## config.mk

```make
export PLATFORM = asap7
export DESIGN_NAME = ts_packet_framer
export DESIGN_NICKNAME = d
export VERILOG_FILES = /design/src/rtl/ts_packet_framer_pkg.sv /design/src/rtl/ts_packet_framer.sv
export SDC_FILE = /design/constraint.sdc
export NUM_CORES = 1
export LEC_CHECK = 0
export BUFFER_PORTS_ARGS = -buffer_cell BUFx3_ASAP7_75t_R
export CAP_MARGIN = 20
export CORE_MARGIN = 2
export CORE_UTILIZATION = 52
export CORNER = TC
export DETAILED_ROUTE_END_ITERATION = 7
export PLACE_DENSITY = 0.74
export SLEW_MARGIN = 25
export SYNTH_ARGS = -nofsm -noshare
export SYNTH_HDL_FRONTEND = slang
export SYNTH_SLANG_ARGS = --single-unit
export TNS_END_PERCENT = 5
```

## constraint.sdc

```tcl
# times in ps, capacitances in fF
create_clock -name clk -period 740 [get_ports clk]
set_clock_uncertainty 5 [all_clocks]
set_input_delay 37 -clock clk [delete_from_list [all_inputs] [get_ports clk]]
set_output_delay 37 -clock clk [all_outputs]
set_load 10 [all_outputs]
```

## src/rtl/ts_packet_framer_pkg.sv

```systemverilog
// Shared constants and types for the MPEG-TS packet framer.
package ts_packet_framer_pkg;

  localparam int         TS_PKT_LEN   = 188;
  localparam logic [7:0] TS_SYNC_BYTE = 8'h47;

  // FIFO read word layout: {data[7:0], valid, sync}
  localparam int TS_WORD_W   = 10;
  localparam int TS_DATA_HI  = 9;
  localparam int TS_DATA_LO  = 2;
  localparam int TS_VLD_BIT  = 1;
  localparam int TS_SYNC_BIT = 0;

  typedef enum logic [1:0] {
    HUNT   = 2'd0,
    VERIFY = 2'd1,
    LOCK   = 2'd2
  } ts_state_e;

  function automatic logic ts_is_cand(input logic [TS_WORD_W-1:0] w, input logic [7:0] sync_byte);
    return (w[TS_DATA_HI:TS_DATA_LO] == sync_byte) && w[TS_SYNC_BIT];
  endfunction

endpackage

```

## src/rtl/ts_packet_framer.sv

```systemverilog
// TS framer: hunts for sync bytes in a FIFO byte stream, locks after LOCK_THR good syncs and emits framed packets.
// Output is a registered valid/ready stage with a one-entry skid that absorbs the word already in flight from the FIFO.
module ts_packet_framer
  import ts_packet_framer_pkg::*;
#(
  parameter int         PKT_LEN   = TS_PKT_LEN,
  parameter logic [7:0] SYNC_BYTE = TS_SYNC_BYTE,
  parameter int         LOCK_THR  = 3,
  parameter int         LOSS_THR  = 3
) (
  input  logic                 clk,
  input  logic                 rst,
  input  logic [TS_WORD_W-1:0] fifo_dout,
  input  logic                 fifo_empty,
  output logic                 r_en,
  input  logic                 out_ready,
  output logic [7:0]           ts_data,
  output logic                 ts_valid,
  output logic                 ts_sop,
  output logic                 ts_eop,
  output logic                 locked,
  output logic [31:0]          pkt_count,
  output logic [31:0]          sync_err_count
);

  localparam int               IDX_W    = $clog2(PKT_LEN);
  localparam logic [IDX_W-1:0] LAST_IDX = IDX_W'(PKT_LEN - 1);

  ts_state_e        state, state_nxt;
  logic [IDX_W-1:0] byte_idx, idx_nxt;
  logic [7:0]       good, good_nxt;
  logic [7:0]       miss, miss_nxt;

  logic       rd_pend;
  logic       skid_vld;
  logic [7:0] skid_data;
  logic       skid_sop;
  logic       skid_eop;

  logic       out_free;
  logic       rd_req;
  logic       word_in;
  logic       cand;
  logic [7:0] w_data;
  logic       emit;
  logic       sync_miss;

  assign out_free = ~ts_valid | out_ready;
  assign rd_req   = ~fifo_empty & out_free;
  assign r_en     = rst & rd_req;
  assign word_in  = rd_pend & fifo_dout[TS_VLD_BIT];
  assign w_data   = fifo_dout[TS_DATA_HI:TS_DATA_LO];
  assign cand     = ts_is_cand(fifo_dout, SYNC_BYTE);
  assign locked   = (state == LOCK);

  always_comb begin
    state_nxt = state;
    idx_nxt   = byte_idx;
    good_nxt  = good;
    miss_nxt  = miss;
    emit      = 1'b0;
    sync_miss = 1'b0;
    if (word_in) begin
      if (state != HUNT) idx_nxt = (byte_idx == LAST_IDX) ? '0 : byte_idx + 1'b1;
      unique case (state)
        HUNT: begin
          if (cand) begin
            state_nxt = VERIFY;
            idx_nxt   = IDX_W'(1);
            good_nxt  = 8'd1;
          end
        end
        VERIFY: begin
          if (byte_idx == '0) begin
            if (cand) begin
              good_nxt = good + 8'd1;
              if (good_nxt == 8'(LOCK_THR)) begin
                state_nxt = LOCK;
                miss_nxt  = 8'd0;
                emit      = 1'b1;
              end
            end else begin
              state_nxt = HUNT;
              idx_nxt   = '0;
              good_nxt  = 8'd0;
            end
          end
        end
        LOCK: begin
          emit = 1'b1;
          if (byte_idx == '0) begin
            if (cand) begin
              miss_nxt = 8'd0;
            end else begin
              sync_miss = 1'b1;
              miss_nxt  = miss + 8'd1;
              // Losing lock drops this byte; the previous packet already closed with eop.
              if (miss_nxt == 8'(LOSS_THR)) begin
                state_nxt = HUNT;
                idx_nxt   = '0;
                good_nxt  = 8'd0;
                miss_nxt  = 8'd0;
                emit      = 1'b0;
              end
            end
          end
        end
        default: state_nxt = HUNT;
      endcase
    end
  end

  always_ff @(posedge clk or negedge rst) begin
    if (!rst) begin
      state          <= HUNT;
      byte_idx       <= '0;
      good           <= 8'd0;
      miss           <= 8'd0;
      rd_pend        <= 1'b0;
      skid_vld       <= 1'b0;
      skid_data      <= 8'h00;
      skid_sop       <= 1'b0;
      skid_eop       <= 1'b0;
      ts_valid       <= 1'b0;
      ts_data        <= 8'h00;
      ts_sop         <= 1'b0;
      ts_eop         <= 1'b0;
      pkt_count      <= 32'd0;
      sync_err_count <= 32'd0;
    end else begin
      state    <= state_nxt;
      byte_idx <= idx_nxt;
      good     <= good_nxt;
      miss     <= miss_nxt;
      rd_pend  <= rd_req;

      // A word only lands while the skid is full if out_ready was low, which also blocked its read.
      if (out_free) begin
        if (skid_vld) begin
          ts_valid <= 1'b1;
          ts_data  <= skid_data;
          ts_sop   <= skid_sop;
          ts_eop   <= skid_eop;
          skid_vld <= 1'b0;
        end else if (emit) begin
          ts_valid <= 1'b1;
          ts_data  <= w_data;
          ts_sop   <= (byte_idx == '0);
          ts_eop   <= (byte_idx == LAST_IDX);
        end else begin
          ts_valid <= 1'b0;
          ts_sop   <= 1'b0;
          ts_eop   <= 1'b0;
        end
      end else if (emit) begin
        skid_vld  <= 1'b1;
        skid_data <= w_data;
        skid_sop  <= (byte_idx == '0);
        skid_eop  <= (byte_idx == LAST_IDX);
      end

      if (ts_valid && out_ready && ts_eop) pkt_count <= pkt_count + 32'd1;
      if (sync_miss && (sync_err_count != 32'hFFFF_FFFF)) sync_err_count <= sync_err_count + 32'd1;
    end
  end

endmodule
```

# After elaboration in Yosys (flattened, before gate mapping)
# Index checks and enable logic that the tools add are counted.
# classes
n_addsub,5
n_eq_ne,15
mux,53
n_bitwise,7
n_reduce_logical,16
# op_table
operator,count
$mux 8,22
$add 32x1->32 const B,2
$pmux 8 s3,2
$ne 32x32->1 const B,1
$add 8x1->8 const B,3
$mux 1,19
$eq 8x2->1 const B,2
$pmux 8 s2,1
$mux 2,7
$reduce_and 7->1,2
$ne 2x2->1 const B,5
$eq 8x7->1 const B,1
$eq 8x8->1 const B,1
$logic_not 8->1,1
$reduce_bool 2->1,4
$pmux 2 s3,1
$reduce_and 6->1,1
$logic_and 1x1->1,4
$ne 2x1->1 const B,2
$reduce_and 2->1,2
$and 1x1->1,3
$ne 3x3->1 const B,1
$not 1->1,3
$reduce_bool 3->1,1
5 further kinds,5
# word_totals
reg_bits,113
inputBits,14
output_inout_bits,77
elab_cells,111

# Longest topological paths before layout
# Gate-level depths: netlist of run 1.
# depth
ltp_word,9
mapped_depth,9
ltp_nobuf,7

# Least setup slack after synthesis of run 1
# No wires, ideal clock.
# synth_timing
kind,register -> register
from,reg pkt_count[7]
to,reg pkt_count[28]
setup_time_ps,26.2
t_arrival_ps,338.5
required_time_ps,708.8
slack_ps,370.3
path_stages_with_launch,8
n_path_buf,1
synth_period_minus_slack_ps,369.7
cell_sequence,DFFASRHQNx1 OR2x2 OR5x1 OR5x2 OR4x1 BUFx6f OR5x1 XNOR2x1
# synth_via
elab_chain_len,1
# synth_rtl
element,line_no,source
from (decl),ts_packet_framer.sv:22,"output logic [31:0] pkt_count,"
from (signal assigned),ts_packet_framer.sv:162,if (ts_valid && out_ready && ts_eop) pkt_count <= pkt_count + 32'd1;
$add 32x1->32,ts_packet_framer.sv:162,
# No other way between the ends.
# A chain may end at the register's enable or synchronous reset.

# Final worst setup path of run 1
# layout_timing
from,reg miss[2]
to,reg skid_data[1]
# layout_via
elab_chain_len,8
# layout_rtl
element,line_no,source
from (decl),ts_packet_framer.sv:32,"logic [7:0] miss, miss_nxt;"
from (signal assigned),ts_packet_framer.sv:134,miss <= miss_nxt;
$add 8x1->8,ts_packet_framer.sv:96,miss_nxt = miss + 8'd1;
$eq 8x2->1,ts_packet_framer.sv:98,if (miss_nxt == 8'(LOSS_THR)) begin
$mux 1,ts_packet_framer.sv:98,
$mux 1,ts_packet_framer.sv:92,if (cand) begin
$mux 1,ts_packet_framer.sv:91,if (byte_idx == '0) begin
$pmux 1 s2,ts_packet_framer.sv:65,unique case (state)
$mux 1,ts_packet_framer.sv:63,if (word_in) begin
$reduce_and 2->1 (no source line),-,
to (signal assigned),ts_packet_framer.sv:157,skid_data <= w_data;
to (decl),ts_packet_framer.sv:36,logic [7:0] skid_data;
# No other way between the ends.

==> results_dict.tcl, run 1 <==
set metrics [dict create \
    die_h_um 17.3 \
    avgSynthCellArea_um2 0.149 \
    sw_frac_of_total_pct 33.7 \
    insertion_delay_ps 84 \
    rsz0062_at_grt "no" \
    crit_path_start_kind "flop" \
    syn_inst 620 \
    wl_per_cell_um 1.91 \
    r2r-start "miss[2]$_DFFE_PN0P_" \
    rr_endpoint "skid_data[1]$_DFFE_PN0P_" \
    cts-root-buf "BUFx4" \
    ios 91 \
    switching_power_uw 195 \
    p_comb_share_pct 26.0 \
    tns_ps 0 \
    mostFrequentLayoutCells "113 x DFFASRHQNx1, 113 x TIEHIx1, 106 x INVx1" \
    synthesis.area_um2 92.1 \
    cts_buffer_depth 2 \
    drive_gt1_share_pct 32.4 \
    cp-startpoint "miss[2]$_DFFE_PN0P_" \
    n_antenna_cell 0 \
    core-area_um2 171 \
    clock.fmax_ghz 2.34 \
    worst_pin_slew_ps 251 \
    cp_max_fo 22 \
    ant_nets 0 \
    slew_viol_final 0 \
    synth-seq-area-share_pct 46.5 \
    final_hold_viol_count 11 \
    grt_pass1_vias 5980 \
    cts_tree "built" \
    fin_hold_ws_ps -1.38 \
    synth_cell_types 40 \
    remaining_drc_errors 0 \
    die_x_um 17.3 \
    drtIter0Drc 160 \
    grt_max_degree 92 \
    h-tree-depth 4 \
    drt-m2-wl_um 670 \
    outcome "finished with violations" \
    reg2reg_slack_ps 314 \
    portBuffers 90 \
    drt_pass1_iterations 3 \
    cts_inserted_buffers 17 \
    reg2reg_depth 6 \
    cts_resized 0 \
    ys_ff_latch 113 \
    cap_violations 0 \
    violations "negative hold slack" \
    grt_remaining_overflow 0 \
    async_flop_share_pct 100 \
    max-vdd-ir-drop_v 0.00203 \
    final_nets 856 \
    critPathArrivalTime_ps 497 \
    slew-limit-headroom_pct 21.6 \
    fp-row-count 48 \
    criticalPathCategory "reg -> reg" \
    die-area_um2 300 \
    p_int_uw 384 \
    dr_wl_m3_um 922 \
    p_leak_uw 0.0888 \
    setup_viol 0 \
    endpoint "skid_data[1]$_DFFE_PN0P_" \
    gp_congestion 0.570 \
    worst_setup_path_end_kind "flop" \
    synth_top_area_cell "DFFASRHQNx1" \
    synth.top_cell.area_share_pct 46.5 \
    area_growth_syn_to_layout_pct 22.9 \
    fillers 892 \
    worst_hold_path_type "in -> async" \
    cts.sinks 113 \
    synth.area.top_cells "DFFASRHQNx1 46%, XNOR2x2 7.7%, INVx1 5.0%" \
    clk_pin_slew_worst_paths_ps 14 \
    hpwl_um 1390 \
    yosysWarnings 1 \
    totalWireLength_um 1820 \
    grt_usage_pct 7.47 \
    power_frac_clock_pct 37.5 \
    power_density_nw_per_um2 5120 \
    grt_pass1_wl_um 2990 \
    num_vias 6565 \
    post_drt_via_cell_ratio 6.90 \
    fin_crit_ps 426 \
    synthFlopType "DFFASRHQNx1" \
    required_ps 811 \
    seqPwrFrac_pct 36.5 \
    start_util_pct 53.7 \
    wl_m4_um 172 \
    fin_crit_sh_pct 57.6 \
]
-- timing repair --
| item | 4_1_cts | 5_1_grt |
|---|---|---|
| hold endpoints to repair | 33 | 15 |
| setup buffers | 0 | 0 |
| hold buffers | 14 | 3 |
-- power groups by stage --
stage	logic, µW	clock network, µW	registers [µW]
after detailed placement	149	0	214
after floorplan	125	0	207
after CTS	151	220	211
final	151	217	212
after global placement	148	0	214
after global routing	157	227	213
-- synth_stat cells (8+ instances only) --
cell,n
DFFASRHQNx1,113
INVx1,106
XNOR2x2,44
OR3x1,43
NAND2x1,33
OAI21x1,32
OA21x2,30
AND2x2,25
OR4x1,24
AND3x1,19
NOR2x1,18
AO21x1,16
BUFx2,15
OR2x2,13
AOI21x1,12
OR5x1,12
AO211x2,10
AND4x1,9
AO221x1,8
-- final cells by class --
| type | instances | area [µm²] | area share, % |
|---|---|---|---|
| flip-flops and latches | 113 | 42.8 | 37.8 |
| clock buffers | 27 | 5.09 | 4.49 |
| multi-input cells | 382 | 43.2 | 38.2 |
| tie cells | 113 | 4.94 | 4.36 |
| inverters | 107 | 4.69 | 4.14 |
| well taps | 96 | 2.80 | 2.47 |
| repair buffers | 108 | 9.26 | 8.17 |
| clock inverters | 5 | 0.408 | 0.360 |
-- worst min-delay path by stage --
stage / slack [ps] / end / from / cells after the start
after floorplan: 11 / byte_idx[0]$_DFFE_PN0P_ / rst / 0
after global placement: 43 / pkt_count[22]$_DFFE_PN0P_ / rst / 1
after detailed placement: 44 / pkt_count[22]$_DFFE_PN0P_ / rst / 1
after CTS: 1 / skid_data[1]$_DFFE_PN0P_ / fifo_dout[3] / 4
after global routing: 2 / state[0]$_DFFE_PN0P_ / fifo_dout[1] / 4
final: -1 / rd_pend$_DFF_PN0_ / rst / 4
-- logic make-up after synthesis --
group / after synthesis / synth area share (%)
buffers and inverters: 124 / 6.53
AND/OR/NAND/NOR: 208 / 21.4
other: 1 / 0.0475
flip-flops: 113 / 46.5
AO/OA/AOI/OAI: 124 / 16.7
XOR/XNOR: 50 / 8.77
-- critical path, stage by stage, from the launching register on --
cell	delay [ps]
DFFASRHQNx1	82
OR4x1	60
NOR2x1	19
OA21x2	30
AO21x1	91
AOI21x1	81
OA21x2	46
-- state kept, by name, summed over array words and instances, names as in the netlist --
signal,cells
miss,8
ts_eop,1
skid_vld,1
good,8
ts_valid,1
rd_pend,1
byte_idx,8
pkt_count,32
skid_eop,1
skid_sop,1
ts_data,8
sync_err_count,32
ts_sop,1
skid_data,8
state,2
-- through the flow --
stage / instance area, µm² / setup WS (ps) / cells / util, % / power, µW
final: 113 / 314 / 951 / 66.1 / 580
after global routing: 113 / 296 / 951 / 66.1 / 597
after CTS: 113 / 314 / 948 / 65.9 / 582
after detailed placement: 107 / 316 / 902 / 62.1 / 364
after global placement: 107 / 325 / 902 / 62.1 / 362
after floorplan: 97.0 / 370 / 732 / - / 332
-- per-layer routing --
metal	track usage, %	vias up	part of all wire [%]
M6	0	0	0
M2	16.6	3685	37
M3	15.3	384	51
M4	2.60	66	9.5
M1	-	2430	-
M5	1.83	0	2.6
M7	0	-	0
No activity file was read; power rests on OpenSTA's default activity.
==> run 2: changes to the inputs <==
--- a/config.mk
+++ b/config.mk
@@ -11,7 +11,7 @@
 export CORE_UTILIZATION = 52
 export CORNER = TC
 export DETAILED_ROUTE_END_ITERATION = 7
-export PLACE_DENSITY = 0.74
+export PLACE_DENSITY = 0.77
 export SLEW_MARGIN = 25
 export SYNTH_ARGS = -nofsm -noshare
 export SYNTH_HDL_FRONTEND = slang
==> constraint.sdc (replaced) <==
# times in ps, capacitances in fF
create_clock -name clk -period 390 [get_ports clk]
set_clock_uncertainty 5 [all_clocks]
set_input_delay 19.5 -clock clk [delete_from_list [all_inputs] [get_ports clk]]
set_output_delay 19.5 -clock clk [all_outputs]
set_load 10 [all_outputs]
==> results_dict.tcl, run 2 (same netlist as run 1, synthesis figures left out) <==
set metrics [dict create \
    start_util_pct 53.7 \
    crit_family "simple AND/OR/NAND/NOR gates" \
    cts_inserted_buffers 17 \
    slew_viol_final 0 \
    mostFrequentLayoutCells "113 x DFFASRHQNx1, 113 x TIEHIx1, 109 x BUFx3" \
    gp_congestion 0.589 \
    worst_setup_path_end_kind "flop" \
    wl_per_cell_um 1.96 \
    die_h_um 17.3 \
    cp_num_cells 6 \
    reg2reg_depth 6 \
    fillers 832 \
    reg2reg_slack_ps 16 \
    total_power_uw 1110 \
    remaining_drc_errors 0 \
    num_vias 6684 \
    ios 91 \
    endpoint "pkt_count[31]$_DFFE_PN0P_" \
    final_hold_viol_count 0 \
    cts_tree "built" \
    cp_max_fo 8 \
    rr_endpoint "pkt_count[31]$_DFFE_PN0P_" \
    slowest_stage "DFFASRHQNx1" \
    grt_remaining_overflow 0 \
    r2r-start "pkt_count[1]$_DFFE_PN0P_" \
    die_x_um 17.3 \
    cts_buffer_depth 2 \
    fin_cells 983 \
    cts.sinks 113 \
    fin_crit_sh_pct 95.8 \
    drtIter0Drc 159 \
    worst_pin_slew_ps 152 \
    slowest_delay_ps 68 \
    dp_slack_ps 15.7 \
    critPathBufInv 0 \
    drive_gt1_share_pct 34.8 \
    timing.final.ws_setup_ps 16.4 \
    portBuffers 90 \
    n_antenna_cell 0 \
    outcome "finished clean" \
    area_growth_syn_to_layout_pct 25.4 \
    fp-row-count 48 \
    reg_top3 "pkt_count: 32 flops, sync_err_count: 32 flops" \
    cap_violations 0 \
    dp.cells 921 \
    criticalPathCategory "reg -> reg" \
    cp_common_cell "OR4x1" \
    required_ps 449 \
    worst_hold_path_type "in -> reg" \
    clk_pin_slew_worst_paths_ps 14 \
    grt_pass1_vias 6371 \
    totalWireLength_um 1930 \
    tns_ps 0 \
    core-area_um2 171 \
    p_leak_uw 0.0920 \
    hpwl_um 1470 \
    setup_viol 0 \
    crit_path_start_kind "flop" \
    grt_pass1_wl_um 3170 \
    rsz0062_at_grt "no" \
    min_from "fifo_dout[3]" \
    postCtsSetupRepairBufs 0 \
    grt_usage_pct 7.93 \
    die-area_um2 300 \
    ant_nets 0 \
    fin_crit_ps 374 \
    insertion_delay_ps 83 \
    final_nets 888 \
    max-vdd-ir-drop_v 0.00330 \
    cp-startpoint "pkt_count[1]$_DFFE_PN0P_" \
    clock.fmax_ghz 2.68 \
    critPathArrivalTime_ps 433 \
    cts-root-buf "BUFx4" \
    cp_cell_sequence "OR3x1, OR4x1, OR5x2, OR4x1, OR4x1, XNOR2x2" \
    power_density_nw_per_um2 9570 \
    post_drt_via_cell_ratio 6.80 \
    grt_max_degree 51 \
    h-tree-depth 4 \
    slew-limit-headroom_pct 52.6 \
    drt_pass1_iterations 4 \
]
## run 2: cell types whose count changed in the layout (fill, tap and decap cells not counted), sizes merged
cell | previous run | this run
INV | 112 | 117
BUF | 135 | 162
## run 2: layer usage
metal	global-route usage [%]	wire length (µm)
M6	0	0
M2	17.3	690
M4	2.37	192
M5	1.93	40
M3	16.8	1010
M7	0	0
## run 2: worst min path at each step
stage | endpoint | cells after the start | slack [ps]
6_report | skid_data[1]$_DFFE_PN0P_ | 5 | 5
5_1_grt | skid_data[1]$_DFFE_PN0P_ | 5 | 0.9
4_1_cts | pkt_count[0]$_DFFE_PN0P_ | 4 | 0.08
3_5_place_dp | pkt_count[24]$_DFFE_PN0P_ | 1 | 25
3_3_place_gp | pkt_count[24]$_DFFE_PN0P_ | 1 | 24
2_1_floorplan | byte_idx[0]$_DFFE_PN0P_ | 0 | -7
## run 2: worst register-to-register path, stage by stage (launching register included)
cell and delay, ps:
DFFASRHQNx1 68, OR3x1 38, OR4x1 47, OR5x2 58, OR4x1 63, OR4x1 47
XNOR2x2 30
## run 2: power by group
part           internal, µW  total [µW]  leakage, µW  switching [µW]
sequential              350         388       0.0206            38.2
clock                   240         395      0.00745             155
combinational           126         323       0.0639             197
total                   716        1110       0.0920             390
## run 2: final cells by class
type,count,area (µm²),area share (%)
flip-flops and latches,113,42.8,37.1
multi-input cells,382,43.2,37.4
tie cells,113,4.94,4.28
repair buffers,140,11.9,10.3
well taps,96,2.80,2.42
clock inverters,10,0.875,0.757
inverters,107,4.69,4.06
clock buffers,22,4.33,3.75
## run 2: through the flow
stage	hold WS, ps	area (µm²)	util, %
2_1_floorplan	-6.66	97.0	-
3_3_place_gp	24.4	108	63.1
3_5_place_dp	24.6	108	63.1
4_1_cts	0.0838	115	67.3
5_1_grt	0.876	116	67.4
6_report	5.50	116	67.4
## run 2: repair_timing
| item | 4_1_cts | 5_1_grt |
|---|---|---|
| hold buffers | 28 | 2 |
| endpoints found under the hold margin | 47 | 2 |
| resized for setup | 0 | 0 |
==> run 3: changes to the inputs <==
--- a/config.mk
+++ b/config.mk
@@ -11,7 +11,7 @@
 export CORE_UTILIZATION = 52
 export CORNER = TC
 export DETAILED_ROUTE_END_ITERATION = 7
-export PLACE_DENSITY = 0.77
+export PLACE_DENSITY_LB_ADDON = 0.12
 export SLEW_MARGIN = 25
 export SYNTH_ARGS = -nofsm -noshare
 export SYNTH_HDL_FRONTEND = slang
==> results_dict.tcl, run 3 (same netlist as run 1, synthesis figures left out) <==
set metrics [dict create \
    outcome "finished clean" \
    final_nets 889 \
    switching_power_uw 383 \
    n_antenna_cell 0 \
    cap_violations 0 \
    fillers 853 \
    multi_input_area_um2 43.2 \
    die_h_um 17.3 \
    ios 91 \
    reg2reg_slack_ps 16 \
    min_to "ts_eop$_DFFE_PN0P_" \
    min_path_cells 5 \
    r2r-start "pkt_count[1]$_DFFE_PN0P_" \
    wl_m4_um 161 \
    fp-row-count 48 \
    worst_hold_path_type "in -> reg" \
    cts_resized 0 \
    p_int_uw 736 \
    clk_pin_slew_worst_paths_ps 14 \
    die_x_um 17.3 \
    cts-root-buf "BUFx4" \
    highest_layer "M5" \
    drt_pass1_iterations 4 \
    h-tree-depth 4 \
    gp_congestion 0.593 \
    reg_top3 "pkt_count: 32 flops, sync_err_count: 32 flops" \
    p_comb_share_pct 29.8 \
    place_area_um2 108 \
    area_growth_syn_to_layout_pct 25.7 \
    drtIter0Drc 202 \
    cts_inserted_buffers 17 \
    grt_pass1_vias 6178 \
    cts_tree "built" \
    seqCellArea_um2 42.8 \
    remaining_drc_errors 0 \
    wl_per_cell_um 1.89 \
    slew-limit-headroom_pct 47.3 \
    grt_usage_pct 7.65 \
    slew_viol_final 0 \
    fin_hold_ws_ps 5.35 \
    seqPwrFrac_pct 34.2 \
    clock.fmax_ghz 2.67 \
    rr_endpoint "pkt_count[31]$_DFFE_PN0P_" \
    crit_path_start_kind "flop" \
    grt_pass1_wl_um 3060 \
    mostFrequentLayoutCells "113 x DFFASRHQNx1, 113 x TIEHIx1, 109 x BUFx3" \
    sw_frac_of_total_pct 34.2 \
    reg2reg_depth 6 \
    num_vias 6639 \
    criticalPathCategory "reg -> reg" \
    critPathArrivalTime_ps 430 \
    start_util_pct 53.7 \
    min_from "out_ready" \
    worst_setup_path_end_kind "flop" \
    rsz0062_at_grt "no" \
    dr_wl_m3_um 943 \
    power_frac_clock_pct 36.0 \
    final_hold_viol_count 0 \
    totalWireLength_um 1860 \
    grt_remaining_overflow 0 \
    tns_ps 0 \
    drt-m2-wl_um 709 \
    setup_viol 0 \
    required_ps 446 \
    ant_nets 0 \
    cts_buffer_depth 2 \
    final_area_um2 116 \
    die-area_um2 300 \
    insertion_delay_ps 82 \
    cts.sinks 113 \
    core-area_um2 171 \
    fin_crit_ps 374 \
    hpwl_um 1430 \
    max-vdd-ir-drop_v 0.00382 \
    drive_gt1_share_pct 34.9 \
    post_drt_via_cell_ratio 6.75 \
    power_density_nw_per_um2 9660 \
    portBuffers 90 \
    cp_max_fo 8 \
    fin_crit_sh_pct 95.9 \
    p_leak_uw 0.0924 \
    grt_max_degree 77 \
    worst_pin_slew_ps 169 \
]
-- run 3: per-stage QoR --
stage                     worst slack, ps  total power, µW  util (%)  instances
after detailed placement             18.4              716      63.2        922
after CTS                            18.5             1120      67.5        982
after global placement               23.2              711      63.2        922
after floorplan                      20.3              630         -        732
final                                16.1             1120      67.6        984
after global routing                 7.47             1150      67.6        984
-- run 3: cell type report --
| class | count | area share [%] |
|---|---|---|
| clock buffer | 26 | 4.17 |
| timing repair buffer | 141 | 10.4 |
| sequential | 113 | 37.0 |
| inverter | 107 | 4.05 |
| multi-input combinational | 382 | 37.3 |
| tap | 96 | 2.42 |
| clock inverter | 6 | 0.428 |
| tie | 113 | 4.27 |
-- run 3: worst max path at each step --
stage,startpoint,to,slack (ps),depth (start not counted)
2_1_floorplan,pkt_count[7]$_DFFE_PN0P_,pkt_count[28]$_DFFE_PN0P_,20,7
3_3_place_gp,pkt_count[1]$_DFFE_PN0P_,pkt_count[28]$_DFFE_PN0P_,23,6
3_5_place_dp,pkt_count[1]$_DFFE_PN0P_,pkt_count[28]$_DFFE_PN0P_,18,6
4_1_cts,pkt_count[0]$_DFFE_PN0P_,pkt_count[31]$_DFFE_PN0P_,19,6
5_1_grt,pkt_count[1]$_DFFE_PN0P_,pkt_count[30]$_DFFE_PN0P_,7,6
6_report,pkt_count[1]$_DFFE_PN0P_,pkt_count[31]$_DFFE_PN0P_,16,6
-- run 3: timing repair --
action / in CTS / in global routing
setup buffers: 0 / 0
endpoints found under the setup margin: 0 / 0
hold buffers: 28 / 2
endpoints found under the hold margin: 65 / 7
-- run 3: worst max-delay path, stage by stage, from the launching register on --
cell	delay (ps)
DFFASRHQNx1	68
OR3x1	37
OR4x1	48
OR5x2	57
OR4x1	62
OR4x1	45
XNOR2x2	30
-- run 3: power by group through the flow --
stage,clock network (µW),registers [µW],logic [µW]
3_3_place_gp,0,388,323
3_5_place_dp,0,389,327
2_1_floorplan,0,392,238
4_1_cts,407,383,333
5_1_grt,421,386,346
6_report,403,383,334
-- run 3: per-layer routing --
layer | up-vias | track usage, %
M2 | 3669 | 17.6
M4 | 61 | 2.21
M3 | 412 | 15.6
M6 | 0 | 0
M5 | 0 | 1.76
M1 | 2497 | -
M7 | - | 0
